`src/rtl/prim_clock_mux_sel_ctrl.sv`:
```
// prim_clock_mux_sel_ctrl
//
// Sequencer for a glitch-free two-input clock mux. The block drives the mux
// select and the enable of the clock gate that follows the mux. A switch
// request runs in a fixed order:
//   1. Gate the output clock off.
//   2. Wait GateCycles cycles.
//   3. Flip the select.
//   4. Wait SettleCycles cycles for the mux to settle.
//   5. Re-enable the gate and pulse ack.
// The block runs on an always-on clock that is neither of the muxed clocks.
//
// Ports:
//   clk_i      - always-on controller clock
//   rst_ni     - synchronous, active-low reset
//   req_i      - single-cycle switch request pulse
//   sel_req_i  - target select, sampled only when req_i is accepted in IDLE
//   sel_o      - registered mux select (0 = clk0, 1 = clk1)
//   clk_en_o   - registered enable for the output clock gate
//   busy_o     - high while a switch is in progress
//   ack_o      - single-cycle completion pulse (also used for no-op requests)
//   req_drop_o - single-cycle pulse when req_i arrives while busy

module prim_clock_mux_sel_ctrl #(
    parameter int unsigned GateCycles   = 4,
    parameter int unsigned SettleCycles = 4,
    parameter logic        ResetSel     = 1'b0
) (
    input  logic clk_i,
    input  logic rst_ni,
    input  logic req_i,
    input  logic sel_req_i,
    output logic sel_o,
    output logic clk_en_o,
    output logic busy_o,
    output logic ack_o,
    output logic req_drop_o
);

    // The 8-bit down-counter bounds both wait phases to 1..255 cycles.
    if (GateCycles == 0 || GateCycles > 255) begin : gen_gate_range_err
        $error("prim_clock_mux_sel_ctrl: GateCycles must be in 1..255");
    end

    if (SettleCycles == 0 || SettleCycles > 255) begin : gen_settle_range_err
        $error("prim_clock_mux_sel_ctrl: SettleCycles must be in 1..255");
    end

    localparam logic [7:0] GateLoad   = 8'(GateCycles - 1);
    localparam logic [7:0] SettleLoad = 8'(SettleCycles - 1);

    typedef enum logic [1:0] {
        IDLE   = 2'd0,
        GATE   = 2'd1,
        SETTLE = 2'd2
    } state_e;

    state_e     state;
    logic [7:0] count;
    logic       target;

    // Single sequential process: the state, the phase counter and every
    // output are registered here, so no input reaches an output
    // combinationally.
    //
    // The counter is loaded with N-1 on entry to a phase. The phase ends in
    // the cycle the counter reads zero, so each phase lasts exactly N cycles.
    //
    // sel_o is only updated at the end of GATE, while clk_en_o is already
    // low. clk_en_o only rises at the end of SETTLE. The select therefore
    // never moves while the gate is open.
    //
    // ack_o and req_drop_o default low every cycle, which makes them
    // single-cycle pulses.
    always_ff @(posedge clk_i) begin
        if (!rst_ni) begin
            state      <= IDLE;
            count      <= 8'd0;
            target     <= ResetSel;
            sel_o      <= ResetSel;
            clk_en_o   <= 1'b1;
            busy_o     <= 1'b0;
            ack_o      <= 1'b0;
            req_drop_o <= 1'b0;
        end else begin
            ack_o      <= 1'b0;
            req_drop_o <= 1'b0;

            case (state)
                IDLE: begin
                    if (req_i) begin
                        if (sel_req_i != sel_o) begin
                            target   <= sel_req_i;
                            state    <= GATE;
                            count    <= GateLoad;
                            clk_en_o <= 1'b0;
                            busy_o   <= 1'b1;
                        end else begin
                            // Already on the requested clock: acknowledge
                            // without touching the gate.
                            ack_o <= 1'b1;
                        end
                    end
                end

                GATE: begin
                    // Requests during a switch are refused. sel_req_i is
                    // not looked at.
                    if (req_i) begin
                        req_drop_o <= 1'b1;
                    end
                    if (count == 8'd0) begin
                        sel_o <= target;
                        state <= SETTLE;
                        count <= SettleLoad;
                    end else begin
                        count <= count - 8'd1;
                    end
                end

                SETTLE: begin
                    if (req_i) begin
                        req_drop_o <= 1'b1;
                    end
                    if (count == 8'd0) begin
                        state    <= IDLE;
                        clk_en_o <= 1'b1;
                        busy_o   <= 1'b0;
                        ack_o    <= 1'b1;
                    end else begin
                        count <= count - 8'd1;
                    end
                end

                default: begin
                    // Unreachable encoding: fall back to a safe,
                    // ungated idle.
                    state    <= IDLE;
                    count    <= 8'd0;
                    clk_en_o <= 1'b1;
                    busy_o   <= 1'b0;
                end
            endcase
        end
    end

endmodule

```
`config.mk`:
```
export PLATFORM = ihp-sg13g2
export DESIGN_NAME = prim_clock_mux_sel_ctrl
export DESIGN_NICKNAME = d
export VERILOG_FILES = /design/src/rtl/prim_clock_mux_sel_ctrl.sv
export SDC_FILE = /design/constraint.sdc
export NUM_CORES = 1
export LEC_CHECK = 0
export CELL_PAD_IN_SITES_DETAIL_PLACEMENT = 2
export CELL_PAD_IN_SITES_GLOBAL_PLACEMENT = 2
export CORE_MARGIN = 20
export CORE_UTILIZATION = 37
export DETAILED_ROUTE_END_ITERATION = 6
export DONT_BUFFER_PORTS = 1
export MAX_ROUTING_LAYER = Metal4
export PLACE_DENSITY_LB_ADDON = 0.1
export SLEW_MARGIN = 10
export SYNTH_ARGS = -nofsm -noshare
export SYNTH_HDL_FRONTEND = slang
export SYNTH_SLANG_ARGS = --single-unit
```
`constraint.sdc`:
```
create_clock -name clk_i -period 1.15 [get_ports clk_i]
set_clock_uncertainty 0.15 [all_clocks]
set_input_delay 0.0575 -clock clk_i [delete_from_list [all_inputs] [get_ports clk_i]]
set_output_delay 0.0575 -clock clk_i [all_outputs]
set_load 0.1 [all_outputs]
```
# Word level (Yosys, flattened, before mapping)
# Cells that the tools add are included.
# op_classes
addsub,1
eq_ne,8
muxes,23
n_bitwise,1
reduce_logical,9
# op_table
cell,n
8-bit 2-to-1 mux,4
8-bit one-hot mux with 3 select lines,1
1-bit 2-to-1 mux,10
"2-bit inequality test, second input constant",5
8-bit logical NOT,1
2-bit 2-to-1 mux,4
4-bit AND reduction,2
"8-bit by 1-bit subtractor with 8-bit output, second input constant",1
1-bit one-hot mux with 3 select lines,2
2-bit one-hot mux with 3 select lines,1
3-bit AND reduction,2
2-bit AND reduction,2
"2-bit by 1-bit equality test with 1-bit output, second input constant",1
"2-bit equality test, second input constant",1
2-bit logical NOT,1
1-bit one-hot mux with 2 select lines,1
2-bit OR reduction,1
1-bit inequality test,1
1-bit NOT,1
# word_totals
ff_bits,16
in_bits,4
out_inout_bits,5
elab_cells,50

# Depth between registers and ports, before layout
# Gate-level depths: netlist (run 1).
# logic_depth
depth_word,4
mapped_depth,5
depth_no_buf,4

# Worst setup path after synthesis (run 1)
# OpenSTA, ideal clock, no wires.
# synth_timing
path_kind,reg2reg
startpoint,reg sel_o
endpoint,reg count[0]
setup_ns,0.138
arrival_time_ns,1.082
required_time_ns,0.862
setup_slack_ns,-0.220
stages_incl_launch_ff,5
path_buffers,0
synth_period_minus_slack_ns,1.370
path_cell_list,dfrbpq_1 -> xor2_1 -> nand3_1 -> and3_1 -> a221oi_1
# synth_via
elab_chain_cells,3
# synth_rtl
element,line_no,text
from (decl),33,"output logic sel_o,"
from (signal assigned),80,sel_o <= ResetSel;
from (signal assigned),113,sel_o <= target;
1-bit inequality test,92,if (sel_req_i != sel_o) begin
2-bit inequality test (no source line),n/a,
3-bit AND reduction (no source line),n/a,
to (signal assigned),95,count <= GateLoad;
to (signal assigned),115,count <= SettleLoad;
to (signal assigned),117,count <= count - 8'd1;
to (decl),59,logic [7:0] count;
# No other way between the ends.
# A chain may end at the register's enable or synchronous reset.

# Final worst setup path (run 1)
# layout_timing
startpoint,reg count[3]
endpoint,reg sel_o
# layout_via
elab_chain_cells,2
# layout_rtl
element,line_no,text
8-bit logical NOT,112,if (count == 8'd0) begin
2-bit AND reduction (no source line),n/a,
# No other way between the ends.

==> flow_summary.toml, run 1 <==
[status]
status = "complete, but fails checks"
violations = "hold timing, setup timing"

[sta]
finalCritPeriodShare_pct = 101
slew_violations = 0
drv_fanout = 0
tightest_slew_ns = 0.438
relSlewSlack_pct = 82.6
holdWs_ns = -0.189
setup_viol = 3
layout_setup_ws_ns = -0.00738
layout_min_cycle_time_ns = 1.16
hold_violations = 10
rsz0062_at_grt = "true"
max_freq_mhz = 864

[power]
power_density_nw_per_um2 = 596
power_frac_clock_pct = 19.5
p_int_uw = 1000
p_leak_uw = 0.142
pwr-share-seq_pct = 61.8
switching_share_pct = 23.5
switchingPower_uw = 308
comb_power_share_pct = 18.8
peakVddDrop_mv = 4.10

[worst_setup_path]
cp_data_required_time_ns = 1.09
cp.arrival_ns = 1.09
critPathCaptureType = "flip-flop"
crit_type = "reg2reg"
cp-start-kind = "flip-flop"
worst-path-max-fanout = 3

[logic_synthesis]
yosys-top-cells-count = "16 x dfrbpq_1, 14 x o21ai_1, 12 x a21oi_1, 10 x nand2_1, 8 x inv_1"
ys_ff_latch = 16
syn-mean-instance-area_sq_um = 16.3
synth_top_area_cell = "dfrbpq_1"
yosysWarnings = 1
yosys-top-cells-area = "dfrbpq_1 45%, o21ai_1 7.3%, a21oi_1 6.2%"
synth-seq-area-share_pct = 45.0
synthFlopType = "dfrbpq_1"
synthDistinctLibCells = 31
syn-cell-area_sq_um = 1740
syn_inst = 107
yosysMostFrequentCell = "dfrbpq_1"
synth_top_area_share_pct = 45.0

[routing]
route.antenna.remaining_nets = 0
dr.pass1.iters = 4
post-route-drc-count = 0
routed-via-count = 870
wl_metal2_um = 2340
via_per_inst = 5.44
wirelength_um = 3950
wl_per_cell_um = 24.7
drt_iter0_markers = 44
wl_metal4_um = 48
dr_wl_metal3_um = 1560

[floorplanning]
dieArea_sq_um = 11800
start_util_pct = 39.8
io_pins = 9
fp-row-count = 17
coreArea_sq_um = 4380
taps = 0
die_w_um = 109
die-height_um = 109

[flow_run]
drv_cap = 0

[worst_hold_path]
hold_class = "in2reg"

[global_route]
grt_util_all_layers_pct = 6.43
overflow = 0
grt_pass1_vias = 949
antenna_found_initial = 0
gr-max-usage-layer = "Metal2"
use_metal3_pct = 7.17
grtUsagemetal4_pct = 0
grt_start_max_net_pins = 14
grtUsagemetal2_pct = 11.9
grt_first_pass_wirelength_um = 5980

[layout]
diodes = 0
n_fill_cell = 296
layout.nets = 163
drive_gt1_share_pct = 18.1
synthToLayoutAreaGrowth_pct = 26.0

[clock_tree]
insertion_delay_ns = 0.19
clk_path_buf_depth = 2
ctsRootBufferMaster = "buf_2"
path_clk_slew_ns = 0.06
cts_tree = "built"
cts_inserted_buffers = 5
ctsHtreeMaxLevel = 2
cts_sinks = 16

[place]
dp_hpwl_um = 2770
pre_cts_ws_ns = -0.0406
portBuffers = 0
place_congestion = 0.587
layout by cell type (no fill, tap or decap):
master | synthesis | routed
a21oi_1 | 12 | 10
a21oi_2 | 0 | 2
a221oi_1 | 2 | 2
and2_1 | 4 | 4
and3_1 | 4 | 4
and4_1 | 2 | 2
buf_1 | 0 | 21
buf_2 | 1 | 13
buf_4 | 1 | 1
dfrbpq_1 | 16 | 13
dfrbpq_2 | 0 | 3
dlygate4sd3_1 | 0 | 7
inv_1 | 8 | 8
mux2_1 | 1 | 1
nand2_1 | 10 | 10
nand2b_1 | 3 | 3
nand2b_2 | 1 | 1
nand3_1 | 4 | 4
nand3b_1 | 1 | 1
nor2_1 | 1 | 1
nor2_2 | 2 | 2
nor2b_1 | 1 | 1
nor3_1 | 2 | 2
nor3_2 | 2 | 2
nor4_2 | 2 | 4
o21ai_1 | 14 | 14
or2_1 | 2 | 2
or2_2 | 1 | 1
or3_1 | 1 | 1
or4_1 | 1 | 1
tiehi | 1 | 16
xor2_1 | 3 | 3
timing repair:
| action | 4_1_cts | 5_1_grt |
|---|---|---|
| hold endpoints to repair | 16 | 14 |
| hold buffers | 5 | 2 |
| endpoints found under the setup margin | 7 | 13 |
| pin swaps | 4 | 13 |
| setup buffers | 1 | 9 |
| resized for setup | 2 | 8 |
| cloned | 0 | 0 |
worst paths after layout:
path                                from  endpoint  slack, ns  cells after the start
worst max-delay path            count[3]     sel_o     -0.007                      4
worst min-delay path              rst_ni  clk_en_o      -0.19                      1
worst max register to register  count[3]     sel_o     -0.007                      4
worst min register to register    target    target       0.19                      2
state kept, by name (all words and copies together), names as in the netlist:
signal and cells:
req_drop_o 1, clk_en_o 1, count 8, target 1
state 2, ack_o 1, busy_o 1, sel_o 1
layout make-up:
class	instances	area [sq um]	area share [%]
inverters	8	43.5	1.98
flip-flops and latches	16	789	35.9
multi-input cells	78	849	38.6
clock buffers	8	67.1	3.06
repair buffers	34	332	15.1
tie cells	16	116	5.28
power by group through the flow:
stage	sequential [uW]	clock (uW)	combinational [uW]
final	809	255	246
after detailed placement	821	0	196
after floorplan	848	0	138
after CTS	808	262	207
after global placement	820	0	191
after global routing	810	289	268
worst max-delay path, cell delays in order, from the launching register on:
cell and delay [ns]:
dfrbpq_1 0.19, or4_1 0.27, nor4_2 0.18, mux2_1 0.20, and2_1 0.07
kinds of logic (layout without fill, tap and decap cells):
family                    Yosys count  after routing  synth area share [%]
xor gates and xnor gates            3              3                  2.50
and+or+nand+nor                    46             46                  28.1
buffers and inverters              12             50                  7.80
DFF                                16             16                  45.0
other                               1             16                 0.416
AOI/OAI and AO/OA                  28             28                  15.2
muxes                               1              1                  1.04
routing by layer:
layer   part of all wire [%]  up-vias
Metal5                     0        -
Metal3                    39        6
Metal1                     -      474
Metal4                   1.2        0
Metal2                    59      390
metrics by stage:
step           util [%]  std cells  power, uW  area (sq um)  setup TNS, ns
2_1_floorplan         -        122        986          1850       -0.00563
3_3_place_gp       43.2        135       1010          1890       -0.00120
3_5_place_dp       43.2        135       1020          1890        -0.0650
4_1_cts            47.3        149       1280          2070        -0.0355
5_1_grt            50.2        160       1370          2200         -0.495
6_report           50.2        160       1310          2200        -0.0150
Note: power is estimated with default switching activity, not from simulation.
==> run 2: changes to the inputs <==
ABC_AREA = 1   (was default)
CORE_UTILIZATION = 35   (was 37)
clock period = 1.03 ns   (was 1.15 ns; I/O delays follow)
==> run 2 against run 1 <==
  * The flow finishes with violations (setup timing)
  * Wire length up 17%
  * Hold slack improved by 0.25 ns
  * Count of clock-buffer cells in the layout fell by 1
  * Core utilization grew 6.1 points
  * Fmax shrank 19%
  * Synthesized cell count is 1.9% higher
  * Clock power is 9.4% higher
  * Setup slack worse by 0.40 ns
==> flow_summary.toml, run 2 <==
[status]
status = "complete, but fails checks"
violations = "setup timing"

[global_route]
overflow = 0
grt_util_all_layers_pct = 7.56
antenna_found_initial = 0
grt_first_pass_wirelength_um = 6440
grt_pass1_vias = 992
grt_start_max_net_pins = 9

[logic_synthesis]
yosysWarnings = 1
yosys-top-cells-area = "dfrbpq_1 50%, nor2b_1 7.0%, nand2_1 6.5%"
syn-cell-area_sq_um = 1560
ys_ff_latch = 16
syn-mean-instance-area_sq_um = 14.3
synth-seq-area-share_pct = 50.1
syn_inst = 109
synthFlopType = "dfrbpq_1"
synthDistinctLibCells = 17
yosys-top-cells-count = "16 x dfrbpq_1, 16 x inv_1, 14 x nand2_1, 12 x nor2b_1, 11 x a21oi_1"
synth_top_area_cell = "dfrbpq_1"
synth_top_area_share_pct = 50.1

[sta]
finalCritPeriodShare_pct = 139
relSlewSlack_pct = 82.4
rsz0062_at_grt = "true"
hold_violations = 0
max_freq_mhz = 697
tightest_slew_ns = 0.442
setup_viol = 14
layout_min_cycle_time_ns = 1.43
layout_setup_ws_ns = -0.405
setup_tns_ns = -4.43
slew_violations = 0
drv_fanout = 0

[clock_tree]
cts_tree = "built"
insertion_delay_ns = 0.20
ctsHtreeMaxLevel = 2
path_clk_slew_ns = 0.06
clk_path_buf_depth = 2
cts_sinks = 16
ctsRootBufferMaster = "buf_2"
cts_inserted_buffers = 5

[routing]
via_per_inst = 5.47
wl_per_cell_um = 26.6
wl_metal2_um = 2730
routed-via-count = 952
wl_metal4_um = 153
route.antenna.remaining_nets = 0
dr.pass1.iters = 4
drt_iter0_markers = 42
dr_wl_metal3_um = 1740
post-route-drc-count = 0
wirelength_um = 4620

[worst_setup_path]
cp_data_required_time_ns = 0.94
cp-start-kind = "flip-flop"
worst-path-max-fanout = 3
rr_startpoint = "count[0]"
r2r_end = "sel_o"
critPathCaptureType = "flip-flop"
cp.arrival_ns = 1.35
crit_type = "reg2reg"
r2r_cells = 9
r2r_slack_ns = -0.40

[worst_hold_path]
whs_endpoint = "target"
hold_start = "sel_req_i"
hold_class = "in2reg"
hold_depth = 3

[power]
peakVddDrop_mv = 5.58
switchingPower_uw = 680
p_leak_uw = 0.118
power_frac_clock_pct = 13.5
p_int_uw = 1380
power_density_nw_per_um2 = 915
comb_power_share_pct = 39.7
switching_share_pct = 33.0
pwr-share-seq_pct = 46.7

[layout]
final_common_cell = "buf_1"
diodes = 0
top_register = "count"
utilization_pct = 56.3
top_regs = "count (8), state (2)"
largest_reg_flops = 8
drive_gt1_share_pct = 27.6
layout.nets = 178
synthToLayoutAreaGrowth_pct = 44.1
layout_common_cells = "27 x buf_1, 16 x tiehi, 16 x buf_2"

[place]
place_congestion = 0.582
dp_hpwl_um = 2590
portBuffers = 0

[floorplanning]
start_util_pct = 39.0
fp-row-count = 16
die_w_um = 107
taps = 0
dieArea_sq_um = 11400
coreArea_sq_um = 4010
die-height_um = 107
io_pins = 9

[flow_run]
drv_cap = 0
-- run 2: changes by cell type in the layout (fill, tap and decap cells not counted), sizes merged, moves of 4 or more --
cell   delta
and2      -4
and3      -4
buf      +10
inv       +9
nand2     +5
nand3     +6
nor2      +7
nor2b    +11
nor4      -4
o21ai    -11
xnor2     +5
-- run 2: cell type report --
class	count	area, sq um
clock buffers	7	59.9
fillers	264	1750
inverters	17	102
multi-input cells	75	780
flip-flops and latches	16	787
tie cells	16	116
repair buffers	43	408
-- run 2: cell families after synthesis --
| kind of cell | count (synthesis) | share of synthesized area [%] |
|---|---|---|
| and+or+nand+nor | 56 | 30.6 |
| buffers and inverters | 17 | 6.03 |
| DFF | 16 | 50.1 |
| AOI/OAI and AO/OA | 14 | 8.12 |
| xor gates and xnor gates | 5 | 4.64 |
| other | 1 | 0.464 |
-- run 2: routing by layer --
layer   up-vias  part of all wire [%]  GRT usage (%)
Metal2      457                    59           14.8
Metal3       24                    38           7.77
Metal1      471                     -              -
Metal4        0                   3.3              0
Metal5        -                     0              -
-- run 2: timing repair --
item | 4_1_cts | 5_1_grt
setup endpoints to repair | 14 | 15
pin swaps | 5 | 3
endpoints found under the hold margin | 13 | 7
setup buffers | 7 | 6
hold buffers | 4 | 1
resized for setup | 14 | 18
-- run 2: worst max path at each step --
stage,to,slack (ns),from
after CTS,clk_en_o,-0.31,count[0]
after global placement,count[6],-0.22,count[0]
final,sel_o,-0.40,count[0]
after global routing,sel_o,-0.51,count[0]
after floorplan,count[3],-0.26,count[0]
after detailed placement,count[6],-0.28,count[0]
-- run 2: through the flow --
stage               power (uW)  cells  setup slack (ns)  hold WS (ns)  cell area [sq um]
CTS                       1900    168            -0.305        -0.212               2110
global placement          1510    151            -0.224       -0.0193               1890
detailed placement        1540    151            -0.283      0.000162               1890
floorplan                 1350    124            -0.262       -0.0295               1690
finish                    2060    174            -0.405        0.0585               2250
global route              2180    174            -0.509        0.0516               2250
-- run 2: power by group through the flow --
stage	logic, uW	clock network, uW	registers (uW)
2_1_floorplan	296	0	1050
4_1_cts	669	272	959
3_5_place_dp	572	0	971
6_report	819	279	964
3_3_place_gp	545	0	968
5_1_grt	887	329	967
-- run 2: worst max-delay path: stages, from the launching register on --
cell,delay (ns)
dfrbpq_2,0.20
nor2_2,0.09
nand3_1,0.13
nor3_2,0.12
nand3_1,0.14
buf_2,0.12
buf_2,0.08
nor2_2,0.08
o21ai_1,0.07
a21oi_1,0.11
==> run 3: changes to the inputs <==
GPL_TIMING_DRIVEN = 0   (was default)
==> run 3 against run 2 <==
  * The flow still finishes with violations (setup timing)
  * Clock power about the same
  * Core utilization decreased by 4.6 points
  * Register-to-register slack got worse by 0.03 ns
  * Non-clock buffer count decreased by 16
  * Via count decreased by 14%
  * Fmax decreased by 2.3%
  * Die area unchanged
  * Critical path type unchanged
  * Critical endpoint is now count[3]
  * Largest cell class unchanged
==> flow_summary.toml, run 3 (synthesis results as in run 2) <==
[status]
status = "complete, but fails checks"
violations = "setup timing"

[worst_setup_path]
crit_type = "reg2reg"
critical_path.startpoint = "count[0]"
cp-start-kind = "flip-flop"
rr_startpoint = "count[0]"
worst-path-max-fanout = 7
r2r_cells = 8
cp_data_required_time_ns = 0.96
critPathCaptureType = "flip-flop"
r2r_end = "count[3]"
cp-endpoint = "count[3]"
r2r_slack_ns = -0.44
cp.arrival_ns = 1.40

[global_route]
grtUsagemetal4_pct = 0
use_metal3_pct = 7.38
grt_pass1_vias = 883
gr-max-usage-layer = "Metal2"
grt_start_max_net_pins = 9
grt_util_all_layers_pct = 6.76
overflow = 0
antenna_found_initial = 0
grt_first_pass_wirelength_um = 5750
grtUsagemetal2_pct = 12.7

[worst_hold_path]
hold_class = "in2reg"
hold_depth = 4

[floorplanning]
io_pins = 9
dieArea_sq_um = 11400
start_util_pct = 39.0
taps = 0
coreArea_sq_um = 4010
fp-row-count = 16
die-height_um = 107
die_w_um = 107

[routing]
dr.pass1.iters = 3
post-route-drc-count = 0
wl_per_cell_um = 24.9
drt_iter0_markers = 40
routed-via-count = 820
wl_metal4_um = 21
route.antenna.remaining_nets = 0
dr_wl_metal3_um = 1560
wirelength_um = 3930
via_per_inst = 5.19
wl_metal2_um = 2350

[sta]
layout_setup_ws_ns = -0.438
relSlewSlack_pct = 82.8
rsz0062_at_grt = "true"
slew_violations = 0
hold_violations = 0
setup_viol = 15
finalCritPeriodShare_pct = 143
drv_fanout = 0
tightest_slew_ns = 0.431
max_freq_mhz = 681
layout_min_cycle_time_ns = 1.47

[layout]
layout_common_cells = "16 x tiehi, 16 x buf_1, 13 x inv_1, 13 x buf_2, 12 x nor2b_1"
final_cell_area_sq_um = 2070
top_regs = "count (8), state (2)"
layout.nets = 162
diodes = 0
largest_reg_flops = 8
drive_gt1_share_pct = 25.9
synthToLayoutAreaGrowth_pct = 32.3
instances_no_fill = 158
top_register = "count"

[power]
peakVddDrop_mv = 7.32
power_density_nw_per_um2 = 940
p_leak_uw = 0.126

[clock_tree]
path_clk_slew_ns = 0.06
insertion_delay_ns = 0.20
ctsHtreeMaxLevel = 2
ctsRootBufferMaster = "buf_2"
cts_sinks = 16
cts_tree = "built"
clk_path_buf_depth = 2
cts_inserted_buffers = 5

[place]
dp_hpwl_um = 2180
portBuffers = 0
placedInstanceArea_sq_um = 1690
dpl.cell_count = 125
place_congestion = 0.577

[flow_run]
drv_cap = 0
run 3: changes by cell type in the layout (fill, tap and decap cells not counted), moves of 2 or more:
cell / before / now
buf_8: 2 / 0
buf_1: 27 / 16
nand2_1: 5 / 8
a21oi_2: 6 / 4
nand2_2: 10 / 7
buf_2: 16 / 13
inv_2: 2 / 4
dfrbpq_2: 2 / 5
dfrbpq_1: 14 / 11
a21oi_1: 5 / 7
run 3: worst min path at each step:
stage / startpoint / end / slack (ns)
global route: sel_req_i / ack_o / 0.02
finish: sel_req_i / ack_o / 0.01
CTS: sel_req_i / ack_o / -0.0001
floorplan: rst_ni / clk_en_o / -0.03
detailed placement: rst_ni / clk_en_o / -0.002
global placement: rst_ni / clk_en_o / -0.02
run 3: worst max-delay path: stages, from the launching register on:
cell	delay, ns
dfrbpq_2	0.20
nor2_2	0.10
nand4_1	0.21
nor3_2	0.15
nand3_1	0.18
nand2_2	0.14
nand2_1	0.08
nor2b_1	0.08
nor2b_1	0.07
run 3: layer usage:
| layer | share of wire (%) | up-vias |
|---|---|---|
| Metal1 | - | 442 |
| Metal2 | 60 | 374 |
| Metal3 | 40 | 4 |
| Metal4 | 0.53 | 0 |
| Metal5 | 0 | - |
run 3: cell type report:
type	instances	area [sq um]
clock buffer	7	59.9
fill	268	1940
inverter	17	99.8
multi-input combinational	75	748
sequential	16	793
tie	16	116
timing repair buffer	27	252
run 3: power by group:
part	total, uW	switching (uW)	internal, uW
combinational	621	357	264
sequential	1050	111	935
clock	278	160	118
total	1950	628	1320
run 3: timing repair:
item / 4_1_cts / 5_1_grt
pin swaps: 11 / 10
setup buffers: 15 / 7
gates resized for setup: 10 / 16
setup endpoints to repair: 15 / 16
hold buffers: 4 / 0
endpoints found under the hold margin: 13 / 0
run 3: through the flow:
stage               worst slack [ns]  hold slack (ns)  total power (uW)  setup TNS, ns  util [%]
finish                        -0.438           0.0124              1950          -4.88      51.6
global route                  -0.519           0.0188              2050          -6.10      51.6
CTS                           -0.313        -0.000108              1820          -3.86      49.1
detailed placement            -0.571         -0.00196              1430          -6.39      42.3
global placement              -0.536          -0.0196              1420          -5.99      42.1
floorplan                     -0.262          -0.0295              1350          -2.69         -
